**config.mk**
```make
export PLATFORM = ihp-sg13g2
export DESIGN_NAME = mem_port_arbiter
export DESIGN_NICKNAME = d
export VERILOG_FILES = /design/src/rtl/mem_port_arbiter.sv
export SDC_FILE = /design/constraint.sdc
export NUM_CORES = 1
export LEC_CHECK = 0
export ABC_AREA = 1
export BUFFER_PORTS_ARGS = -buffer_cell sg13g2_buf_2
export CAP_MARGIN = 20
export CORE_MARGIN = 20
export CORE_UTILIZATION = 45
export CTS_CLUSTER_DIAMETER = 30
export DETAILED_ROUTE_END_ITERATION = 7
export PLACE_DENSITY = 0.85
export SLEW_MARGIN = 30
export SYNTH_ARGS = -nofsm -noshare
export SYNTH_HDL_FRONTEND = slang
export SYNTH_SLANG_ARGS = --single-unit
```
**constraint.sdc**
```tcl
create_clock -name clk_i -period 2.9 [get_ports clk_i]
set_clock_uncertainty 0.1 [all_clocks]
set_input_delay 0.29 -clock clk_i [delete_from_list [all_inputs] [get_ports clk_i]]
set_output_delay 0.29 -clock clk_i [all_outputs]
set_load 0.02 [all_outputs]
```
**src/rtl/mem_port_arbiter.sv**
```systemverilog
// Shares one variable-latency memory between the fetch and data ports; data wins, with a streak limit to avoid fetch starvation.
// Optional watchdog abort is enabled by defining MEM_PORT_ARBITER_TIMEOUT_EN.
module mem_port_arbiter #(
    parameter int unsigned ADDR_W      = 32,
    parameter int unsigned DATA_W      = 32,
    parameter int unsigned DM_STREAK   = 2,
    parameter int unsigned TIMEOUT_CYC = 64
) (
    input  logic              clk_i,
    input  logic              rst_i,
    input  logic              if_req_i,
    input  logic [ADDR_W-1:0] if_addr_i,
    output logic [DATA_W-1:0] if_data_o,
    output logic              if_ack_o,
    input  logic              dm_rd_i,
    input  logic              dm_wr_i,
    input  logic [ADDR_W-1:0] dm_addr_i,
    input  logic [DATA_W-1:0] dm_wdata_i,
    output logic [DATA_W-1:0] dm_rdata_o,
    output logic              dm_ack_o,
    output logic              stall_o,
    output logic              mem_req_o,
    output logic              mem_we_o,
    output logic [ADDR_W-1:0] mem_addr_o,
    output logic [DATA_W-1:0] mem_wdata_o,
    input  logic [DATA_W-1:0] mem_rdata_i,
    input  logic              mem_ack_i,
    output logic              err_o
);

    typedef enum logic [1:0] {
        IDLE    = 2'd0,
        DM_BUSY = 2'd1,
        IF_BUSY = 2'd2,
        RESP    = 2'd3
    } state_e;

    state_e            state_q, state_d;
    logic [3:0]        streak_q, streak_d;
    logic              served_dm_q;
    logic [ADDR_W-1:0] mem_addr_q;
    logic              mem_we_q;
    logic [DATA_W-1:0] mem_wdata_q;
    logic [DATA_W-1:0] if_data_q;
    logic [DATA_W-1:0] dm_rdata_q;

    logic dm_req;
    logic busy;
    logic grant_dm;
    logic grant_if;
    logic mem_done;
    logic mem_abort;
    logic wdog_expired;

    assign dm_req = dm_rd_i | dm_wr_i;
    assign busy   = (state_q == DM_BUSY) || (state_q == IF_BUSY);

    always_ff @(posedge clk_i or posedge rst_i) begin
        if (rst_i) begin
            state_q  <= IDLE;
            streak_q <= 4'd0;
        end else begin
            state_q  <= state_d;
            streak_q <= streak_d;
        end
    end

    // The streak only grows while a fetch is actually waiting behind data grants.
    always_comb begin
        state_d   = state_q;
        streak_d  = streak_q;
        grant_dm  = 1'b0;
        grant_if  = 1'b0;
        mem_done  = 1'b0;
        mem_abort = 1'b0;
        case (state_q)
            IDLE: begin
                if (dm_req && !(if_req_i && (streak_q == 4'(DM_STREAK)))) begin
                    grant_dm = 1'b1;
                    state_d  = DM_BUSY;
                    streak_d = if_req_i ? streak_q + 4'd1 : 4'd0;
                end else if (if_req_i) begin
                    grant_if = 1'b1;
                    state_d  = IF_BUSY;
                    streak_d = 4'd0;
                end else begin
                    streak_d = 4'd0;
                end
            end
            DM_BUSY, IF_BUSY: begin
                if (mem_ack_i) begin
                    mem_done = 1'b1;
                    state_d  = RESP;
                end else if (wdog_expired) begin
                    mem_abort = 1'b1;
                    state_d   = RESP;
                end
            end
            RESP: state_d = IDLE;
            default: state_d = IDLE;
        endcase
    end

    always_comb begin
        mem_req_o = busy;
        if_ack_o  = (state_q == RESP) && !served_dm_q;
        dm_ack_o  = (state_q == RESP) && served_dm_q;
        stall_o   = !rst_i && ((if_req_i && !if_ack_o) || (dm_req && !dm_ack_o));
    end

    // An aborted access returns zero to whichever read register was waiting on it.
    always_ff @(posedge clk_i or posedge rst_i) begin
        if (rst_i) begin
            served_dm_q <= 1'b0;
            mem_addr_q  <= '0;
            mem_we_q    <= 1'b0;
            mem_wdata_q <= '0;
            if_data_q   <= '0;
            dm_rdata_q  <= '0;
        end else begin
            if (grant_dm) begin
                served_dm_q <= 1'b1;
                mem_addr_q  <= dm_addr_i;
                mem_we_q    <= dm_wr_i;
                mem_wdata_q <= dm_wdata_i;
            end else if (grant_if) begin
                served_dm_q <= 1'b0;
                mem_addr_q  <= if_addr_i;
                mem_we_q    <= 1'b0;
                mem_wdata_q <= '0;
            end
            if (mem_done || mem_abort) begin
                if (served_dm_q) begin
                    if (!mem_we_q) dm_rdata_q <= mem_done ? mem_rdata_i : '0;
                end else begin
                    if_data_q <= mem_done ? mem_rdata_i : '0;
                end
            end
        end
    end

    assign mem_addr_o  = mem_addr_q;
    assign mem_we_o    = mem_we_q;
    assign mem_wdata_o = mem_wdata_q;
    assign if_data_o   = if_data_q;
    assign dm_rdata_o  = dm_rdata_q;

`ifdef MEM_PORT_ARBITER_TIMEOUT_EN
    localparam int unsigned WDOG_W = $clog2(TIMEOUT_CYC + 1);

    logic [WDOG_W-1:0] wdog_q;
    logic              err_q;

    // The expiry is seen in the last allowed busy cycle, so an ack there still wins.
    assign wdog_expired = (wdog_q == WDOG_W'(TIMEOUT_CYC - 1));

    always_ff @(posedge clk_i or posedge rst_i) begin
        if (rst_i) begin
            wdog_q <= '0;
            err_q  <= 1'b0;
        end else begin
            if (grant_dm || grant_if) wdog_q <= '0;
            else if (busy)            wdog_q <= wdog_q + 1'b1;
            if (mem_abort)            err_q  <= 1'b1;
        end
    end

    assign err_o = err_q;
`else
    logic [31:0] unused_timeout_cyc;

    assign unused_timeout_cyc = 32'(TIMEOUT_CYC);
    assign wdog_expired       = 1'b0;
    assign err_o              = 1'b0;
`endif

endmodule

```
# Word level (Yosys, flattened, before mapping)
# Index checks and enable logic that the tools add are counted.
[op_classes]
addsub = 1
n_eq_ne = 6
muxes = 20
bitwise_logic = 3
reduce_logical = 20
[ops]
columns = ["op", "count"]
rows = [
  ["32-bit two-way mux", 4],
  ["1-bit two-way mux", 10],
  ["4-bit two-way mux", 2],
  ["1-bit logical AND", 7],
  ["2-bit two-way mux", 3],
  ["2-bit case mux with 3 select lines", 1],
  ["1-bit zero test", 5],
  ["4-bit by 1-bit adder with 4-bit output, second input constant", 1],
  ["2-bit equality test, second input constant", 2],
  ["4-bit by 2-bit equality test with 1-bit output, second input constant", 1],
  ["2-bit AND reduction", 2],
  ["3-bit != test, second input constant", 1],
  ["3-bit AND reduction", 1],
  ["2-bit by 1-bit equality test with 1-bit output, second input constant", 1],
  ["2-bit zero test", 1],
  ["1-bit logical OR", 2],
  ["2-bit != test, second input constant", 1],
  ["1-bit inverter", 2],
  ["2-bit nonzero test", 1],
  ["2-bit OR reduction", 1],
  ["1-bit bitwise OR", 1],
]
[word_totals]
register_bits = 136
input_bits = 134
output_inout_bits = 134
elab_cells = 58

# Logic depth before layout (Yosys ltp)
# Gate-level depths: netlist of the first run.
[logic_depth]
ltp_word = 8
mapped_depth = 9
depth_no_buf = 7

# Worst setup path after synthesis of the first run
# No wires, ideal clock.
[synth_path]
path_kind = "input to output"
startpoint = "in dm_rd_i"
endpoint = "out stall_o"
t_arrival_ps = 813
required_time_ps = 2510
setup_slack_ps = 1697
stages = 5
path_buffers = 1
cell_sequence = "nor2_1 > inv_2 > buf_1 > o21ai_1 > a21oi_1"
[synth_between]
elab_chain_len = 4
[synth_rtl]
columns = ["element", "line", "text"]
rows = [
  ["start: declaration", "15", "input logic dm_rd_i,"],
  ["1-bit bitwise OR", "55", "assign dm_req = dm_rd_i | dm_wr_i;"],
  ["1-bit logical AND", "108", "stall_o = !rst_i && ((if_req_i && !if_ack_o) || (dm_req && !dm_ack_o));"],
  ["1-bit logical OR", "108", ""],
  ["1-bit logical AND", "108", ""],
  ["end: declaration", "21", "output logic stall_o,"],
]
# No other way between the ends.

# Final worst setup path of the first run
[layout_path]
startpoint = "in dm_wr_i"
endpoint = "reg mem_wdata_q[24] (netlist: mem_wdata_o[24])"
[layout_between]
elab_chain_len = 5
word_cells_on_any_way = 8
cone_classes = "mux (5); bitwise (1); reduce/logical (2)"
[layout_rtl]
columns = ["element", "line", "text"]
rows = [
  ["start: declaration", "16", "input logic dm_wr_i,"],
  ["1-bit bitwise OR (*)", "55", ""],
  ["1-bit logical AND (*)", "78", "if (dm_req && !(if_req_i && (streak_q == 4'(DM_STREAK)))) begin"],
  ["1-bit two-way mux", "78", ""],
  ["1-bit two-way mux", "76", "case (state_q)"],
  ["32-bit two-way mux / 2-bit nonzero test (equally long branches)", "--", ""],
  ["end signal: assignment", "125", "mem_wdata_q <= dm_wdata_i;"],
  ["end: declaration", "43", "logic [DATA_W-1:0] mem_wdata_q;"],
]
# Mark *: on every way between the ends. The rest lies on a longest branch, timed or not.
# A chain may end at the register's enable or synchronous reset.

==> results.sh, run 1 <==
export IMPL_grt_overflow=0
export IMPL_dp_slack_ps=1198
export IMPL_n_fill_cell=1215
export IMPL_die_x_um=199.1
export IMPL_drtAntennaViolNets=0
export IMPL_start_util_pct=46.26
export IMPL_cts_path_max_buffers=3
export IMPL_critPathMaxFanout=8
export IMPL_diodes=0
export IMPL_vias_per_cell=5.491
export IMPL_htree_levels=5
export IMPL_end_kind="flop"
export IMPL_peakVddDrop_v=0.008791
export IMPL_synth_top_area_share_pct=58.49
export IMPL_track_usage_pct=9.423
export IMPL_avgSynthCellArea_um2=16.02
export IMPL_yosysTopAreaCell="dfrbpq_1"
export IMPL_yosys_warnings=1
export IMPL_drc=0
export IMPL_hold_viol_final=0
export IMPL_clk_latency_ps=370
export IMPL_fp_coreArea_mm2=0.02462
export IMPL_cts_clk_slew_worst_paths_ps=30
export IMPL_dp_hpwl_um=22640
export IMPL_p_leak_nw=681.1
export IMPL_syn_to_final_growth_pct=38.52
export IMPL_setup_viol=0
export IMPL_worst_slew_pin_transition_ps=359.4
export IMPL_cts_resized=0
export IMPL_tapCellCount=0
export IMPL_wire_per_inst_um=25.98
export IMPL_powerDensity_mw_per_mm2=563.7
export IMPL_numPortBuffers=266
export IMPL_cap_violations=0
export IMPL_fp_dieH_um=199.1
export IMPL_clkSinkCount=136
export IMPL_yosys_top_cells_area="dfrbpq_1, nand2_1, o21ai_1"
export IMPL_first_pass_iters=4
export IMPL_hold_class="in -> reg"
export IMPL_antenna_found_initial=0
export IMPL_io_pins=268
export IMPL_via_count=6057
export IMPL_drv_fanout=1
export IMPL_worstPathArrival_ps=1920
export IMPL_drt_total_wl_um=28660
export IMPL_slew_viol_final=0
export IMPL_maxSlewHeadroom_pct=85.67
export IMPL_synth_net_count=845
export IMPL_yosys_cell_types_count=23
export IMPL_synth_seq_cells=136
export IMPL_critical_path_required_ps=3030
export IMPL_fin_nets=1231
export IMPL_numCtsBuffers=49
export IMPL_criticalPathCategory="in -> reg"
export IMPL_fmax_mhz=559.5
export IMPL_synthesis_area_mm2=0.01139
export IMPL_post_route_period_util_pct=61.63
export IMPL_drive_above_1_share_pct=29.56
export IMPL_rsz0062_at_grt="no"
export IMPL_fin_crit_ps=1787
export IMPL_die_area_mm2=0.03964
export IMPL_synthTopCellsByCount="nand2_1, dfrbpq_1, inv_1"
export IMPL_ys_seq_area_share_pct=58.49
export IMPL_cts_tree="done"
export IMPL_fin_ws_ps=1113
export IMPL_critPathLaunchType="input port"
export IMPL_syn_inst=711
export IMPL_violations="max-fanout violations"
export IMPL_row_count=41
export IMPL_grt_pass1_wl_um=41730
export IMPL_yosysMostFrequentCell="nand2_1"
export IMPL_drt_initial_drc_count=353
export IMPL_place_gp_congestion=0.5693
export IMPL_status="finished with violations"
export IMPL_grt_start_max_net_pins=17
export IMPL_tns_ps=0
export IMPL_clockRootBuffer="buf_8"
export IMPL_synth_ff_type="dfrbpq_1"
export IMPL_grt_pass1_vias=5834
## critical path, cell delays in order
cell and delay, ps:
dlygate4sd3_1 370, buf_2 90, nor2_1 150, a21oi_2 130
inv_4 50, buf_1 140, buf_1 160, buf_1 180
buf_1 200, nand2_1 110, o21ai_1 60
## stage by stage
step                      cell area, µm²  util, %  std cells  power (mW)  hold slack [ps]
after detailed placement           13710    55.67       1014       6.571            181.4
after global placement             13710    55.67       1014       6.484            176.7
final                              15780    64.08       1103       8.894            17.46
after global routing               15780    64.08       1103       9.316           0.6051
after CTS                          15730    63.88       1100       8.926            2.321
after floorplan                    11390        -        711       5.610            204.2
## path summary, 6_finish.rpt
path                                 from              end  slack, ps  cells past startpoint
hold / removal              dm_wdata_i[7]   mem_wdata_o[7]         20                      3
min in group asynchronous           rst_i   dm_rdata_o[17]        130                      2
setup reg to reg               state_q[1]     if_data_o[0]       1230                      9
hold reg to reg            dm_rdata_o[26]   dm_rdata_o[26]        180                      2
setup / recovery                  dm_wr_i  mem_wdata_o[24]       1110                     11
max in group asynchronous           rst_i   dm_rdata_o[14]       1800                      5
## per-layer routing
layer	vias to the layer above	part of all wire (%)	routed length, µm	track usage (%)
Metal3	181	38	10870	12.64
Metal1	3100	-	-	-
Metal2	2776	57	16420	26.46
Metal5	-	0	0	0
Metal4	0	4.8	1374	0.2370
## report_power, final
group	internal (mW)	switching, mW	total [mW]
clock network	1.64	0.665	2.31
registers	3.77	0.300	4.07
logic	0.931	1.58	2.52
## layout make-up
class / instances / area, µm² / share of cell area, %
Clock inverter: 8 / 43.55 / 0.2760
Timing Repair Buffer: 378 / 3516 / 22.29
Inverter: 137 / 758.4 / 4.807
Tie cell: 1 / 7.258 / 0.04600
Multi-Input combinational cell: 394 / 3286 / 20.83
Sequential cell: 136 / 6662 / 42.23
Clock buffer: 49 / 1504 / 9.533
## cell families after synthesis
group,synth area share [%]
AOI/OAI and AO/OA,10.88
xor gates and xnor gates,0.3823
buffers and inverters,12.60
DFF,58.49
other,0.06371
and+or+nand+nor,17.59
## cells in the final DEF, fill, tap and decap left out
master         count
nand2_2            2
inv_1            140
a21oi_1           35
nand3_1            6
nand2_1          197
dlygate4sd3_1     32
a21oi_2            1
inv_2              4
buf_8             33
nor2_2             3
tielo              1
inv_4              1
xnor2_1            2
o21ai_1          100
nand4_1           32
nor2_1            11
buf_1             80
nor3_1             1
nand2b_1           1
xor2_1             1
buf_16            16
dfrbpq_1         136
buf_2            266
nor2b_1            2
## registers in the layout, indices dropped and copies added (netlist names)
| name | cells |
|---|---|
| dm_rdata_o | 32 |
| if_data_o | 32 |
| mem_addr_o | 32 |
| mem_wdata_o | 32 |
| streak_q | 4 |
| state_q | 2 |
| mem_we_o | 1 |
| served_dm_q | 1 |
## timing repair
| action | in CTS | in global routing |
|---|---|---|
| hold buffers | 29 | 3 |
| setup buffers | 0 | 0 |
| hold endpoints to repair | 29 | 3 |
Note: power is estimated with default switching activity, not from simulation.
==> inputs of run 2 (changes only) <==
--- a/config.mk
+++ b/config.mk
@@ -5,14 +5,14 @@
 export SDC_FILE = /design/constraint.sdc
 export NUM_CORES = 1
 export LEC_CHECK = 0
-export ABC_AREA = 1
+export ABC_AREA = 0
 export BUFFER_PORTS_ARGS = -buffer_cell sg13g2_buf_2
 export CAP_MARGIN = 20
 export CORE_MARGIN = 20
-export CORE_UTILIZATION = 45
+export CORE_UTILIZATION = 50
 export CTS_CLUSTER_DIAMETER = 30
 export DETAILED_ROUTE_END_ITERATION = 7
-export PLACE_DENSITY = 0.85
+export PLACE_DENSITY = 0.89
 export SLEW_MARGIN = 30
 export SYNTH_ARGS = -nofsm -noshare
 export SYNTH_HDL_FRONTEND = slang
==> constraint.sdc (replaced) <==
create_clock -name clk_i -period 1.79 [get_ports clk_i]
set_clock_uncertainty 0.1 [all_clocks]
set_input_delay 0.179 -clock clk_i [delete_from_list [all_inputs] [get_ports clk_i]]
set_output_delay 0.179 -clock clk_i [all_outputs]
set_load 0.02 [all_outputs]
==> run 2 against run 1 <==
Largest power group unchanged. Critical endpoint is now mem_addr_o[31]. Highest routed layer is now Metal5. Area after synthesis shrank 2.5%. Die area decreased by 9.8%. The run still ends with max-fanout violations unresolved. First-iteration DRC count rose by 76%. Setup slack worse by 1100 ps. Hold slack better by 1.9 ps.
==> results.sh, run 2 <==
export IMPL_synthTopCellsByCount="dfrbpq_1, o21ai_1, nand2_1"
export IMPL_holdWs_ps=19.36
export IMPL_n_fill_cell=695
export IMPL_synth_seq_cells=136
export IMPL_cts_path_max_buffers=3
export IMPL_drv_fanout=1
export IMPL_synth_top_area_share_pct=59.98
export IMPL_r2r_end="mem_addr_o[31]"
export IMPL_r2r_worst_path_cells=9
export IMPL_die_x_um=189.1
export IMPL_dp_slack_ps=316.8
export IMPL_die_area_mm2=0.03574
export IMPL_grt_pass1_wl_um=51750
export IMPL_power_mw=15.55
export IMPL_end_kind="flop"
export IMPL_clkSinkCount=136
export IMPL_synth_net_count=690
export IMPL_tapCellCount=0
export IMPL_clockRootBuffer="buf_8"
export IMPL_diodes=0
export IMPL_fin_area_mm2=0.01714
export IMPL_slew_viol_final=0
export IMPL_vias_per_cell=6.130
export IMPL_yosys_top_cells_area="dfrbpq_1, mux2_1, o21ai_1"
export IMPL_r2r_start="state_q[0]"
export IMPL_fin_nets=1174
export IMPL_yosys_warnings=1
export IMPL_numCtsBuffers=49
export IMPL_setup_viol=0
export IMPL_via_count=6412
export IMPL_io_pins=268
export IMPL_violations="max-fanout violations"
export IMPL_endpoint="mem_addr_o[31]"
export IMPL_layout_common_cells="buf_2, dfrbpq_1, dlygate4sd3_1"
export IMPL_hold_viol_final=0
export IMPL_dpl_cell_count=865
export IMPL_status="finished with violations"
export IMPL_syn_to_final_growth_pct=54.32
export IMPL_grt_pass1_vias=6302
export IMPL_tns_ps=0
export IMPL_antenna_found_initial=0
export IMPL_first_pass_iters=5
export IMPL_drtAntennaViolNets=0
export IMPL_syn_inst=556
export IMPL_row_count=38
export IMPL_grt_start_max_net_pins=17
export IMPL_powerDensity_mw_per_mm2=906.9
export IMPL_drt_initial_drc_count=622
export IMPL_cts_clk_slew_worst_paths_ps=20
export IMPL_synth_ff_type="dfrbpq_1"
export IMPL_final_common_cell="buf_2"
export IMPL_post_route_period_util_pct=97.35
export IMPL_fin_util_pct=80.21
export IMPL_clk_latency_ps=360
export IMPL_postCtsSetupBuffers=0
export IMPL_critical_path_required_ps=1940
export IMPL_place_area_mm2=0.01355
export IMPL_wire_per_inst_um=34.25
export IMPL_worst_slew_pin_transition_ps=382.2
export IMPL_synthesis_area_mm2=0.01111
export IMPL_grt_overflow=0
export IMPL_criticalPathCategory="in -> reg"
export IMPL_r2r_slack_ps=60
export IMPL_crit_start="dm_wr_i"
export IMPL_cts_tree="done"
export IMPL_place_gp_congestion=0.6114
export IMPL_hold_class="in -> reg"
export IMPL_fin_ws_ps=47.43
export IMPL_yosys_cell_types_count=27
export IMPL_fin_cells=1046
export IMPL_avgSynthCellArea_um2=19.98
export IMPL_drc=0
export IMPL_fp_dieH_um=189.1
export IMPL_numPortBuffers=266
export IMPL_track_usage_pct=13.09
export IMPL_start_util_pct=51.98
export IMPL_yosysMostFrequentCell="dfrbpq_1"
export IMPL_peakVddDrop_v=0.01006
export IMPL_fp_coreArea_mm2=0.02137
export IMPL_drt_total_wl_um=35820
export IMPL_fin_crit_ps=1743
export IMPL_critPathMaxFanout=8
export IMPL_drive_above_1_share_pct=32.03
export IMPL_yosysTopAreaCell="dfrbpq_1"
export IMPL_cap_violations=0
export IMPL_ys_seq_area_share_pct=59.98
export IMPL_worstPathArrival_ps=1890
export IMPL_maxSlewHeadroom_pct=84.76
export IMPL_dp_hpwl_um=22350
export IMPL_fmax_mhz=573.9
export IMPL_critPathLaunchType="input port"
export IMPL_p_leak_nw=465.0
export IMPL_htree_levels=5
[run 2: critical path, cell delays in order]
cell           delay, ps
dlygate4sd3_1        370
buf_2                100
nor3_1               230
nand2b_1             150
buf_2                140
buf_1                160
a21oi_1               60
a22oi_1              100
dlygate4sd3_1        400
[run 2: layout make-up]
cell class	count	area (µm²)	area share, %
clock buffer	49	1504	8.773
multi-input combinational	336	3607	21.04
timing repair buffer	482	5133	29.94
tie	1	7.258	0.04233
sequential	136	6662	38.86
inverter	34	186.9	1.090
clock inverter	8	43.55	0.2540
[run 2: kinds of logic after synthesis]
group	after synthesis	synth area share, %
buffers and inverters	83	7.497
other	1	0.06533
flip-flops	136	59.98
XOR/XNOR	3	0.3920
AND/OR/NAND/NOR	129	9.621
AO/OA/AOI/OAI	140	11.99
multiplexers	64	10.45
[run 2: routing by layer]
metal   track usage (%)  vias up  routed length, µm
Metal3            18.63      359              14610
Metal5                0        -                  6
Metal2            34.73     3081              18590
Metal4            1.019        2               2616
Metal1                -     2970                  -
[run 2: worst min-delay path by stage]
stage                                from         endpoint  slack [ps]  cells after the start
after global placement    mem_wdata_o[12]  mem_wdata_o[12]         170                      2
final                       dm_addr_i[11]   mem_addr_o[11]          20                      4
after global routing         dm_addr_i[0]    mem_addr_o[0]          10                      4
after floorplan                   dm_wr_i         mem_we_o         180                      2
after CTS                   dm_addr_i[23]   mem_addr_o[23]           3                      4
after detailed placement  mem_wdata_o[15]  mem_wdata_o[15]         180                      2
[run 2: what timing repair did]
action / CTS / global route
setup endpoints to repair: 0 / 24
endpoints found under the hold margin: 135 / 0
gates resized for setup: 0 / 15
hold buffers: 124 / 0
[run 2: where the power goes]
group          internal, mW  switching, mW
Sequential             6.11          0.600
Clock                  2.66           1.18
Combinational          2.34           2.66
Total                  11.1           4.43
